<file path="src/rtl/serial_adder_pkg.sv">
// Shared definitions for the slice-serial adder: FSM encoding and
// helpers that derive the cycle count from the operand/slice widths.
package serial_adder_pkg;

    typedef enum logic [1:0] {
        IDLE = 2'd0,
        RUN  = 2'd1,
        DONE = 2'd2
    } state_e;

    // Number of RUN cycles needed to walk WIDTH bits in SLICE-bit steps.
    function automatic int calc_n(input int width, input int slice);
        return width / slice;
    endfunction

    // Legal geometry: slice fits in the word and divides it exactly.
    function automatic bit width_ok(input int width, input int slice);
        return (slice >= 1) && (slice <= width) && ((width % slice) == 0);
    endfunction

endpackage

</file>
<file path="src/rtl/serial_adder_if.sv">
// Operand/result bundle for the serial adder. The requester drives the
// master side; the adder sits on the slave side.
interface serial_adder_if #(
    parameter int WIDTH = 8
);
    logic             START;
    logic             SUB;
    logic [WIDTH-1:0] A;
    logic [WIDTH-1:0] B;
    logic             BUSY;
    logic             VALID;
    logic [WIDTH-1:0] SUM;
    logic             CO;
    logic             OVF;

    modport master (
        output START, SUB, A, B,
        input  BUSY, VALID, SUM, CO, OVF
    );

    modport slave (
        input  START, SUB, A, B,
        output BUSY, VALID, SUM, CO, OVF
    );
endinterface

</file>
<file path="src/rtl/serial_adder_add_slice.sv">
// Combinational ripple of SLICE full adders. Also exposes the carry into
// the top bit so the caller can form two's-complement overflow.
module add_slice #(
    parameter int SLICE = 1
) (
    input  logic [SLICE-1:0] a,
    input  logic [SLICE-1:0] b,
    input  logic             ci,
    output logic [SLICE-1:0] s,
    output logic             co,
    output logic             c_msb_in
);

    // Ripple the carry through each bit of the slice, LSB first.
    always_comb begin
        logic c;
        c        = ci;
        s        = '0;
        c_msb_in = ci;
        for (int i = 0; i < SLICE; i++) begin
            if (i == SLICE - 1) begin
                c_msb_in = c;
            end
            s[i] = a[i] ^ b[i] ^ c;
            c    = (a[i] & b[i]) | (c & (a[i] ^ b[i]));
        end
        co = c;
    end

endmodule

</file>
<file path="src/rtl/serial_adder.sv">
// Slice-serial add/subtract: WIDTH-bit operands processed SLICE bits per
// clock, LSB slice first, with a start/busy/valid handshake. Subtraction
// reuses the adder as A + ~B + 1.
module serial_adder
    import serial_adder_pkg::*;
#(
    parameter int WIDTH = 8,
    parameter int SLICE = 1
) (
    input  logic          CLK,
    input  logic          RST,
    serial_adder_if.slave bus
);

    localparam int N  = calc_n(WIDTH, SLICE);
    localparam int CW = (N > 1) ? $clog2(N) : 1;

    generate
        if (!width_ok(WIDTH, SLICE)) begin : g_bad_geometry
            $error("serial_adder: WIDTH must be a multiple of SLICE and SLICE <= WIDTH");
        end
    endgenerate

    state_e           state_q;
    logic [WIDTH-1:0] ra_q;
    logic [WIDTH-1:0] rb_q;
    logic [WIDTH-1:0] res_q;
    logic [WIDTH-1:0] sum_q;
    logic             carry_q;
    logic [CW-1:0]    cnt_q;
    logic             busy_q;
    logic             valid_q;
    logic             co_q;
    logic             ovf_q;

    logic [SLICE-1:0]       sl_s;
    logic                   sl_co;
    logic                   sl_cmsb;
    logic [WIDTH+SLICE-1:0] res_cat;
    logic [WIDTH-1:0]       res_d;
    logic [WIDTH-1:0]       ra_d;
    logic [WIDTH-1:0]       rb_d;
    logic [CW-1:0]          cnt_d;
    logic                   cnt_last;

    add_slice #(.SLICE(SLICE)) u_slice (
        .a        (ra_q[SLICE-1:0]),
        .b        (rb_q[SLICE-1:0]),
        .ci       (carry_q),
        .s        (sl_s),
        .co       (sl_co),
        .c_msb_in (sl_cmsb)
    );

    // New slice enters at the top of the result; the concatenation keeps
    // the shift legal even when SLICE equals WIDTH.
    assign res_cat  = {sl_s, res_q};
    assign res_d    = res_cat[WIDTH+SLICE-1:SLICE];
    assign ra_d     = ra_q >> SLICE;
    assign rb_d     = rb_q >> SLICE;
    assign cnt_d    = cnt_q + CW'(1);
    assign cnt_last = (cnt_q == CW'(N - 1));

    // Handshake FSM and datapath registers; all outputs are registered.
    always_ff @(posedge CLK) begin
        if (RST) begin
            state_q <= IDLE;
            ra_q    <= '0;
            rb_q    <= '0;
            res_q   <= '0;
            sum_q   <= '0;
            carry_q <= 1'b0;
            cnt_q   <= '0;
            busy_q  <= 1'b0;
            valid_q <= 1'b0;
            co_q    <= 1'b0;
            ovf_q   <= 1'b0;
        end else begin
            case (state_q)
                IDLE, DONE: begin
                    valid_q <= 1'b0;
                    if (bus.START) begin
                        ra_q    <= bus.A;
                        rb_q    <= bus.SUB ? ~bus.B : bus.B;
                        carry_q <= bus.SUB;
                        cnt_q   <= '0;
                        res_q   <= '0;
                        busy_q  <= 1'b1;
                        state_q <= RUN;
                    end else begin
                        state_q <= IDLE;
                    end
                end
                RUN: begin
                    ra_q    <= ra_d;
                    rb_q    <= rb_d;
                    res_q   <= res_d;
                    carry_q <= sl_co;
                    cnt_q   <= cnt_d;
                    if (cnt_last) begin
                        sum_q   <= res_d;
                        co_q    <= sl_co;
                        ovf_q   <= sl_co ^ sl_cmsb;
                        busy_q  <= 1'b0;
                        valid_q <= 1'b1;
                        state_q <= DONE;
                    end
                end
                default: begin
                    busy_q  <= 1'b0;
                    valid_q <= 1'b0;
                    state_q <= IDLE;
                end
            endcase
        end
    end

    assign bus.BUSY  = busy_q;
    assign bus.VALID = valid_q;
    assign bus.SUM   = sum_q;
    assign bus.CO    = co_q;
    assign bus.OVF   = ovf_q;

endmodule

</file>
<file path="src/flat_wrapper.sv">
// flat-port wrapper written by rule: the top's interface ports become plain ports
module serial_adder_flat import serial_adder_pkg::*;
#(
    parameter int WIDTH = 8,
    parameter int SLICE = 1
)
  (CLK, RST, bus_START, bus_SUB, bus_A, bus_B, bus_BUSY, bus_VALID, bus_SUM, bus_CO, bus_OVF);
  serial_adder_if #(.WIDTH(WIDTH)) bus_i ();
  input  logic CLK;
  input  logic RST;
  input wire logic [$bits(bus_i.START)-1:0] bus_START;
  input wire logic [$bits(bus_i.SUB)-1:0] bus_SUB;
  input wire logic [$bits(bus_i.A)-1:0] bus_A;
  input wire logic [$bits(bus_i.B)-1:0] bus_B;
  output wire logic [$bits(bus_i.BUSY)-1:0] bus_BUSY;
  output wire logic [$bits(bus_i.VALID)-1:0] bus_VALID;
  output wire logic [$bits(bus_i.SUM)-1:0] bus_SUM;
  output wire logic [$bits(bus_i.CO)-1:0] bus_CO;
  output wire logic [$bits(bus_i.OVF)-1:0] bus_OVF;
  assign bus_i.START = bus_START;
  assign bus_i.SUB = bus_SUB;
  assign bus_i.A = bus_A;
  assign bus_i.B = bus_B;
  assign bus_BUSY = bus_i.BUSY;
  assign bus_VALID = bus_i.VALID;
  assign bus_SUM = bus_i.SUM;
  assign bus_CO = bus_i.CO;
  assign bus_OVF = bus_i.OVF;
  serial_adder #(.WIDTH(WIDTH), .SLICE(SLICE)) u_core (.CLK(CLK), .RST(RST), .bus(bus_i));
endmodule
</file>
<file path="config.mk">
export PLATFORM = ihp-sg13g2
export DESIGN_NAME = serial_adder_flat
export DESIGN_NICKNAME = d
export VERILOG_FILES = /design/src/rtl/serial_adder_pkg.sv /design/src/rtl/serial_adder_if.sv /design/src/rtl/serial_adder_add_slice.sv /design/src/rtl/serial_adder.sv /design/src/flat_wrapper.sv
export SDC_FILE = /design/constraint.sdc
export NUM_CORES = 1
export LEC_CHECK = 0
export BUFFER_PORTS_ARGS = -buffer_cell sg13g2_buf_2
export CAP_MARGIN = 10
export CORE_MARGIN = 22
export CORE_UTILIZATION = 60
export CTS_CLUSTER_SIZE = 4
export DETAILED_ROUTE_END_ITERATION = 10
export PLACE_DENSITY_LB_ADDON = 0.3
export REMOVE_ABC_BUFFERS = 1
export SLEW_MARGIN = 40
export SYNTH_ARGS = -nofsm -noshare
export SYNTH_HDL_FRONTEND = slang
export SYNTH_SLANG_ARGS = --single-unit
export TNS_END_PERCENT = 100
</file>
<file path="constraint.sdc">
create_clock -name CLK -period 2.04 [get_ports CLK]
set_input_delay 0.306 -clock CLK [delete_from_list [all_inputs] [get_ports CLK]]
set_output_delay 0.306 -clock CLK [all_outputs]
set_load 0.01 [all_outputs]
</file>
==> results of run 1 <==
routing by layer:
| layer | vias up | wire (µm) | GRT usage (%) | share of wire (%) |
|---|---|---|---|---|
| Metal1 | 840 | - | - | - |
| Metal2 | 701 | 3219 | 15.83 | 55 |
| Metal3 | 25 | 2535 | 8.923 | 43 |
| Metal4 | 0 | 73 | 0 | 1.3 |
| Metal5 | - | 0 | 0 | 0 |
flip-flops by register name, indices dropped and copies added (netlist names), 2 cells and up:
name / cells
u_core.res_q: 7
u_core.cnt_q: 3
u_core.ra_q: 8
u_core.bus.SUM: 8
u_core.state_q: 2
u_core.rb_q: 8
placed cells by master (no fill, tap or decap), drive strengths merged:
master and count:
nand2 35, a221oi 1, tiehi 41, buf 57, xnor2 3, xor2 7
inv 8, nor2 22, a22oi 22, nand3 2, dfrbpq 41, nand3b 2
nor2b 3, nor3 2, o21ai 4, nand2b 2, and3 1, a21oi 32
nand4 1
layout make-up:
cell class              instances  share of cell area (%)
flip-flops and latches         41                   47.03
clock inverters                 7                  0.8921
clock buffers                   9                   3.059
multi-input cells             139                   32.46
repair buffers                 48                   9.473
inverters                       1                  0.1274
tie cells                      41                   6.967
synth_stat cells (all sizes together):
cell | number | share of area, %
xnor2 | 3 | 1.2
and3 | 1 | 0.36
nand3 | 2 | 0.51
nor2b | 3 | 0.76
nand2 | 35 | 8.3
nor2 | 22 | 4.7
a22oi | 22 | 6.7
nand4 | 1 | 0.31
nor3 | 2 | 0.51
a221oi | 1 | 0.41
nand2b | 2 | 0.51
o21ai | 4 | 1.0
a21oi | 32 | 10
xor2 | 7 | 2.9
inv | 1 | 0.15
nand3b | 2 | 0.71
tiehi | 1 | 0.20
dfrbpq | 41 | 56
buf | 14 | 4.4
stage by stage:
step	instance area (µm²)	util (%)	power, mW	std cells
2_1_floorplan	3698	-	1.220	222
3_3_place_gp	4102	70.66	1.267	270
3_5_place_dp	4102	70.66	1.270	270
4_1_cts	4271	73.56	1.622	286
5_1_grt	4271	73.56	1.671	286
6_report	4271	73.56	1.616	286
worst max path at each step:
stage | startpoint | end | depth (start not counted) | slack, ns
global placement | bus_START | u_core.ra_q[7]$_SDFFE_PP0P_ | 7 | 0.70
global route | u_core.state_q[0]$_SDFFE_PP0P_ | u_core.cnt_q[1]$_SDFFE_PP0P_ | 5 | 0.65
CTS | u_core.state_q[0]$_SDFFE_PP0P_ | u_core.ra_q[7]$_SDFFE_PP0P_ | 6 | 0.77
floorplan | u_core.state_q[0]$_SDFFE_PP0P_ | u_core.carry_q$_SDFFE_PP0P_ | 4 | 0.48
finish | u_core.state_q[0]$_SDFFE_PP0P_ | u_core.ra_q[7]$_SDFFE_PP0P_ | 6 | 0.78
detailed placement | bus_START | u_core.ra_q[7]$_SDFFE_PP0P_ | 7 | 0.65
cells by family after synthesis:
family	share of synthesized area (%)
buffers and inverters	4.581
xor gates and xnor gates	4.072
AOI/OAI and AO/OA	18.10
other	0.2036
and+or+nand+nor	16.70
DFF	56.35
worst max-delay path: cells and delay by family, from the launching register on:
kind | cells | cell delay (ns)
AND/OR/NAND/NOR | 3 | 0.42
buffers and inverters | 2 | 0.34
AO/OA/AOI/OAI | 1 | 0.14
flip-flops | 1 | 0.24
report_power, final:
group | total (mW) | switching, mW | internal, mW
clock | 0.357 | 0.185 | 0.172
combinational | 0.119 | 0.0740 | 0.0452
sequential | 1.14 | 0.0174 | 1.12
total | 1.62 | 0.276 | 1.34
==> flow_summary.toml, run 1 <==
[timing]
drv_fanout = 0
slew_viol_final = 0
slew_headroom_pct = 90.29
fin_worst_skew_ns = 0.004590
worstMarginPinSlew_ns = 0.2436
hold_viol = 0
rsz0062_at_grt = "false"
period_needed_ns = 1.264
post-route-period-util_pct = 61.94
fmaxAchievable_mhz = 791.4
whs_ns = 0.2551
setup_viol = 0
setup_ws_ns = 0.7764
fin_tns_setup_ns = 0

[floorplan]
dieArea_mm2 = 0.01466
die_y_um = 121.1
n_tap_cell = 0
die_x_um = 121.1
coreArea_mm2 = 0.005806
start_util_pct = 61.41
io_pins = 32
rows = 20

[worst_setup_path]
reg2reg_slack_ns = 0.78
ff2ff_path_depth = 6
critPathMaxFanout = 7
required_ns = 2.14
r2r-start = "u_core.state_q[0]$_SDFFE_PP0P_"
cp_slowest_cell = "nor2b_1"
crit_path_max_incr_delay_ns = 0.25
crit_type = "reg2reg"
arrival_ns = 1.37
crit_top_cell = "buf_1"
worstReg2RegEnd = "u_core.ra_q[7]$_SDFFE_PP0P_"
crit_chain = "nor2b_1, nor2_2, buf_1, buf_1, a22oi_1, nor2_1"
cp-end-kind = "flip-flop"
critPathLaunchType = "flip-flop"

[hold_path]
min_path_type = "in2reg"
holdPathEnd = "u_core.ra_q[5]$_SDFFE_PP0P_"
hold_path.startpoint = "RST"
worstHoldPathCells = 2

[clock_network]
clock_latency_ns = 0.23
cts_buffers = 9
cts.sinks = 41
ctsResizeCount = 0
cts_max_level = 3
clock-root-buffer = "buf_4"
cts_tree = "built"
ctsHoldBuffers = 0
clk_pin_slew_ns = 0.04
post-cts-setup-buffers = 0
clk_path_buf_depth = 2

[layout]
fillers = 276
multi_input_area_mm2 = 0.001386
drive_above_1_share_pct = 23.08
syn2layout_area_growth_pct = 19.80
register_area_mm2 = 0.002009
layout.nets = 301
diodes = 0

[synth]
synthCells = 196
ys_types = 25
yosys_warnings = 1
avgSynthCellArea_um2 = 18.19
yosys_register_bits = 41
seq_area_frac_synth_pct = 56.35
netlist_area_mm2 = 0.003565

[placed_design]
gp_congestion = 0.4937
hpwl_um = 4498
io_buffers = 31
dpl_worst_slack_ns = 0.6495

[detailed_routing]
wire_per_inst_um = 20.38
antenna_left = 0
route.detailed.drc = 0
drt_first_pass_iters = 4
first_iter_violations = 119
drt_wl_total_um = 5829
via_per_inst = 5.476
vias = 1566

[global_routing]
grt-ovfl-total = 0
grtUsageTotal_pct = 5.959
grt_pass1_vias = 1638
grt_max_degree = 9
grt_pass1_wl_um = 9475
antenna_found_initial = 0

[power]
p_leak_nw = 113.8
vdd_drop_max_v = 0.004501
power_density_mw_per_mm2 = 378.4

[outcome]
status = "finished, final reports clean"

[run]
maxCapViolCount = 0
Power figures use the tool's default switching activity.
==> run 2, diff against run 1 <==
--- a/config.mk
+++ b/config.mk
@@ -8,7 +8,7 @@
 export BUFFER_PORTS_ARGS = -buffer_cell sg13g2_buf_2
 export CAP_MARGIN = 10
 export CORE_MARGIN = 22
-export CORE_UTILIZATION = 60
+export CORE_UTILIZATION = 56
 export CTS_CLUSTER_SIZE = 4
 export DETAILED_ROUTE_END_ITERATION = 10
 export PLACE_DENSITY_LB_ADDON = 0.3
==> constraint.sdc (replaced) <==
create_clock -name CLK -period 1.2 [get_ports CLK]
set_input_delay 0.18 -clock CLK [delete_from_list [all_inputs] [get_ports CLK]]
set_output_delay 0.18 -clock CLK [all_outputs]
set_load 0.01 [all_outputs]
==> flow_summary.toml, run 2 (same netlist as run 1, synthesis figures left out) <==
[detailed_routing]
route.detailed.drc = 0
via_per_inst = 5.338
wire_per_inst_um = 19.90
drt_first_pass_iters = 4
drt_wl_total_um = 5772
first_iter_violations = 64
dr_wl_metal3_um = 2452
routedLengthmetal2_um = 3143
wl_metal4_um = 161
antenna_left = 0
vias = 1548

[clock_network]
cts_buffers = 9
post-cts-setup-buffers = 0
clock-root-buffer = "buf_4"
clk_path_buf_depth = 2
cts_max_level = 3
ctsHoldBuffers = 0
clock_latency_ns = 0.22
clk_pin_slew_ns = 0.05
cts.sinks = 41
cts_tree = "built"

[timing]
drv_fanout = 0
post-route-period-util_pct = 90.26
fin_worst_skew_ns = 0.005407
slew_headroom_pct = 91.58
fin_tns_setup_ns = 0
rsz0062_at_grt = "false"
slew_viol_final = 0
hold_viol = 0
setup_viol = 0
fmaxAchievable_mhz = 923.2
period_needed_ns = 1.083
worstMarginPinSlew_ns = 0.2111

[worst_setup_path]
r2r-start = "u_core.state_q[0]$_SDFFE_PP0P_"
ff2ff_path_depth = 6
cp_slowest_cell = "buf_1"
critPathMaxFanout = 8
worstReg2RegEnd = "u_core.ra_q[2]$_SDFFE_PP0P_"
cp.depth = 6
crit_path_max_incr_delay_ns = 0.20
endpoint = "u_core.ra_q[2]$_SDFFE_PP0P_"
cp-end-kind = "flip-flop"
cpLargestDelayFamily = "buffers and inverters"
arrival_ns = 1.18
reg2reg_slack_ns = 0.12
critPathLaunchType = "flip-flop"
crit_type = "reg2reg"
path_buf_inv = 3
required_ns = 1.30
crit_chain = "buf_1, nor2b_1, buf_1, buf_1, a22oi_1, a21oi_2"
startpoint = "u_core.state_q[0]$_SDFFE_PP0P_"
crit_top_cell = "buf_1"

[floorplan]
dieArea_mm2 = 0.01532
coreArea_mm2 = 0.006024
start_util_pct = 59.19
n_tap_cell = 0
die_y_um = 123.8
io_pins = 32
die_x_um = 123.8
rows = 20

[global_routing]
grtUsageTotal_pct = 5.539
grt_max_degree = 9
grt_pass1_wl_um = 9684
antenna_found_initial = 0
grt-ovfl-total = 0
grt_pass1_vias = 1632

[power]
finalPower_mw = 2.753
power_density_mw_per_mm2 = 637.8
vdd_drop_max_v = 0.007003
p_leak_nw = 126.3

[layout]
layout_common_cells = "41 x dfrbpq_1, 41 x tiehi, 38 x buf_2"
multi_input_area_mm2 = 0.001390
drive_above_1_share_pct = 25.52
register_area_mm2 = 0.002009
diodes = 0
layout.nets = 305
stdcell_area_mm2 = 0.004316
fillers = 288
syn2layout_area_growth_pct = 21.07

[hold_path]
min_path_type = "in2reg"

[placed_design]
dpl_cell_area_mm2 = 0.004144
io_buffers = 31
hpwl_um = 4520
gp_congestion = 0.5085

[outcome]
status = "finished, final reports clean"

[run]
maxCapViolCount = 0
[run 2: cell count changes in the layout (fill, tap and decap cells not counted), sizes merged]
| cell | previous run | this run |
|---|---|---|
| buf | 57 | 61 |
[run 2: worst reg2reg max path, stage by stage (launching register included)]
cell	delay (ns)
dfrbpq_1	0.18
buf_1	0.11
nor2b_1	0.11
buf_1	0.16
buf_1	0.20
a22oi_1	0.13
a21oi_2	0.07
[run 2: timing repair]
| action | CTS | global route |
|---|---|---|
| setup endpoints to repair | 0 | 1 |
| resized for setup | 0 | 1 |
| endpoints found under the hold margin | 0 | 0 |
[run 2: final cells by class]
| class | count | share of cell area, % |
|---|---|---|
| tie cells | 41 | 6.894 |
| inverters | 1 | 0.1261 |
| clock buffers | 9 | 3.026 |
| flip-flops and latches | 41 | 46.53 |
| multi-input cells | 139 | 32.20 |
| clock inverters | 7 | 0.8827 |
| repair buffers | 52 | 10.34 |
[run 2: through the flow]
stage / setup slack, ns / hold slack, ns / instances / utilization [%]
2_1_floorplan: -0.3607 / 0.2299 / 222 / -
3_3_place_gp: 0.1481 / 0.2851 / 274 / 68.80
3_5_place_dp: 0.1016 / 0.2900 / 274 / 68.80
4_1_cts: 0.08420 / 0.1310 / 290 / 71.60
5_1_grt: 0.01272 / 0.1211 / 290 / 71.66
6_report: 0.1168 / 0.1318 / 290 / 71.66
[run 2: metal layers]
layer   track usage, %  part of all wire (%)  up-vias
Metal1               -                     -      848
Metal2           14.59                    54      658
Metal3           8.354                    42       38
Metal4               0                   2.8        4
Metal5               0                  0.26        -
[run 2: how the worst min path moves through the flow]
| stage | cells past startpoint | start | slack, ns | endpoint |
|---|---|---|---|---|
| after floorplan | 1 | RST | 0.23 | u_core.ra_q[0]$_SDFFE_PP0P_ |
| after global placement | 2 | u_core.res_q[1]$_SDFFE_PP0P_ | 0.29 | u_core.bus.SUM[0]$_SDFFE_PP0P_ |
| after detailed placement | 2 | u_core.rb_q[6]$_SDFFE_PP0P_ | 0.29 | u_core.rb_q[6]$_SDFFE_PP0P_ |
| after CTS | 2 | RST | 0.13 | u_core.ra_q[0]$_SDFFE_PP0P_ |
| after global routing | 2 | RST | 0.12 | u_core.ra_q[0]$_SDFFE_PP0P_ |
| final | 2 | RST | 0.13 | u_core.ra_q[0]$_SDFFE_PP0P_ |
[run 2: where the power goes]
part	internal (mW)	total [mW]	switching, mW
Clock	0.293	0.604	0.311
Sequential	1.91	1.94	0.0282
Combinational	0.0830	0.212	0.129
==> run 3, diff against run 2 <==
--- a/config.mk
+++ b/config.mk
@@ -12,6 +12,7 @@
 export CTS_CLUSTER_SIZE = 4
 export DETAILED_ROUTE_END_ITERATION = 10
 export PLACE_DENSITY_LB_ADDON = 0.3
+export RECOVER_POWER = 100
 export REMOVE_ABC_BUFFERS = 1
 export SLEW_MARGIN = 40
 export SYNTH_ARGS = -nofsm -noshare
==> flow_summary.toml, run 3 (same netlist as run 1, synthesis figures left out) <==
[outcome]
status = "finished, final reports clean"

[clock_network]
clock_latency_ns = 0.22
clock-root-buffer = "buf_4"
cts.sinks = 41
post-cts-setup-buffers = 0
cts_max_level = 3
cts_tree = "built"
clk_pin_slew_ns = 0.05
clk_path_buf_depth = 2
cts_buffers = 9

[power]
finalPower_mw = 2.747
p_leak_nw = 125.2
power_density_mw_per_mm2 = 642.4
vdd_drop_max_v = 0.007014

[placed_design]
io_buffers = 31
gp_congestion = 0.5085
dpl_cell_area_mm2 = 0.004144
dp.cells = 274
dpl_worst_slack_ns = 0.1016
hpwl_um = 4520

[detailed_routing]
wire_per_inst_um = 19.78
drt_first_pass_iters = 4
first_iter_violations = 61
dr_wl_metal3_um = 2440
via_per_inst = 5.303
drt_wl_total_um = 5736
wl_metal4_um = 145
antenna_left = 0
route.detailed.drc = 0
routedLengthmetal2_um = 3151
vias = 1538

[floorplan]
dieArea_mm2 = 0.01532
rows = 20
n_tap_cell = 0
coreArea_mm2 = 0.006024
die_x_um = 123.8
start_util_pct = 59.19
io_pins = 32
die_y_um = 123.8

[global_routing]
grt-ovfl-total = 0
grt_pass1_wl_um = 9684
grtUsageTotal_pct = 5.539
grt_pass1_vias = 1632
antenna_found_initial = 0
grt_max_degree = 9

[run]
maxCapViolCount = 0

[layout]
final_util_pct = 70.99
layout_common_cells = "41 x dfrbpq_1, 41 x tiehi, 30 x buf_1"
stdcell_area_mm2 = 0.004277
fillers = 302
drive_above_1_share_pct = 18.97
layout.nets = 305
stdcell_count = 290
syn2layout_area_growth_pct = 19.95
diodes = 0

[timing]
setup_viol = 0
drv_fanout = 0
setup_ws_ns = 0.1143
fin_worst_skew_ns = 0.005574
fmaxAchievable_mhz = 921.1
hold_viol = 0
worstMarginPinSlew_ns = 0.2118
rsz0062_at_grt = "false"
post-route-period-util_pct = 90.48
period_needed_ns = 1.086
slew_viol_final = 0
slew_headroom_pct = 91.55

[worst_setup_path]
crit_type = "reg2reg"
required_ns = 1.29
cp-end-kind = "flip-flop"
critPathLaunchType = "flip-flop"
critPathMaxFanout = 8
ff2ff_path_depth = 5
arrival_ns = 1.18

[hold_path]
worstHoldPathCells = 2
min_path_type = "in2reg"
## run 3: cell type report
type | count | area [µm²] | share of cell area [%]
Clock buffer | 9 | 130.6 | 3.055
Multi-Input combinational cell | 139 | 1379 | 32.24
Tie cell | 41 | 297.6 | 6.958
Timing Repair Buffer | 52 | 417.3 | 9.758
Sequential cell | 41 | 2009 | 46.97
Inverter | 1 | 5.443 | 0.1273
Clock inverter | 7 | 38.10 | 0.8910
## run 3: what timing repair did
item,in CTS,in global routing
endpoints found under the setup margin,0,1
hold buffers,0,0
gates resized for setup,0,1
## run 3: critical path, stage by stage, from the launching register on
cell,delay [ns]
dfrbpq_1,0.18
nor2b_2,0.16
buf_1,0.20
buf_1,0.21
a22oi_1,0.11
a21oi_1,0.10
## run 3: final timing paths
path	endpoint	slack [ns]	start
max	u_core.rb_q[3]$_SDFFE_PP0P_	0.11	u_core.state_q[0]$_SDFFE_PP0P_
min	u_core.ra_q[0]$_SDFFE_PP0P_	0.13	RST
max reg2reg	u_core.rb_q[3]$_SDFFE_PP0P_	0.11	u_core.state_q[0]$_SDFFE_PP0P_
min reg2reg	u_core.bus.SUM[4]$_SDFFE_PP0P_	0.30	u_core.bus.SUM[4]$_SDFFE_PP0P_
## run 3: per-stage QoR
stage          TNS, ns  hold WS [ns]
4_1_cts              0        0.1310
3_5_place_dp         0        0.2900
5_1_grt              0        0.1211
2_1_floorplan   -10.59        0.2299
3_3_place_gp         0        0.2851
6_report             0        0.1342
## run 3: power by group
part / switching (mW) / internal [mW]
Sequential: 0.0279 / 1.91
Clock: 0.309 / 0.293
Combinational: 0.127 / 0.0805
Total: 0.465 / 2.28
## run 3: metal layers
metal   global-route usage, %  share of wire (%)  vias to the layer above
Metal1                      -                  -                      848
Metal5                      0                  0                        -
Metal4                      0                2.5                        0
Metal3                  8.354                 43                       34
Metal2                  14.59                 55                      656
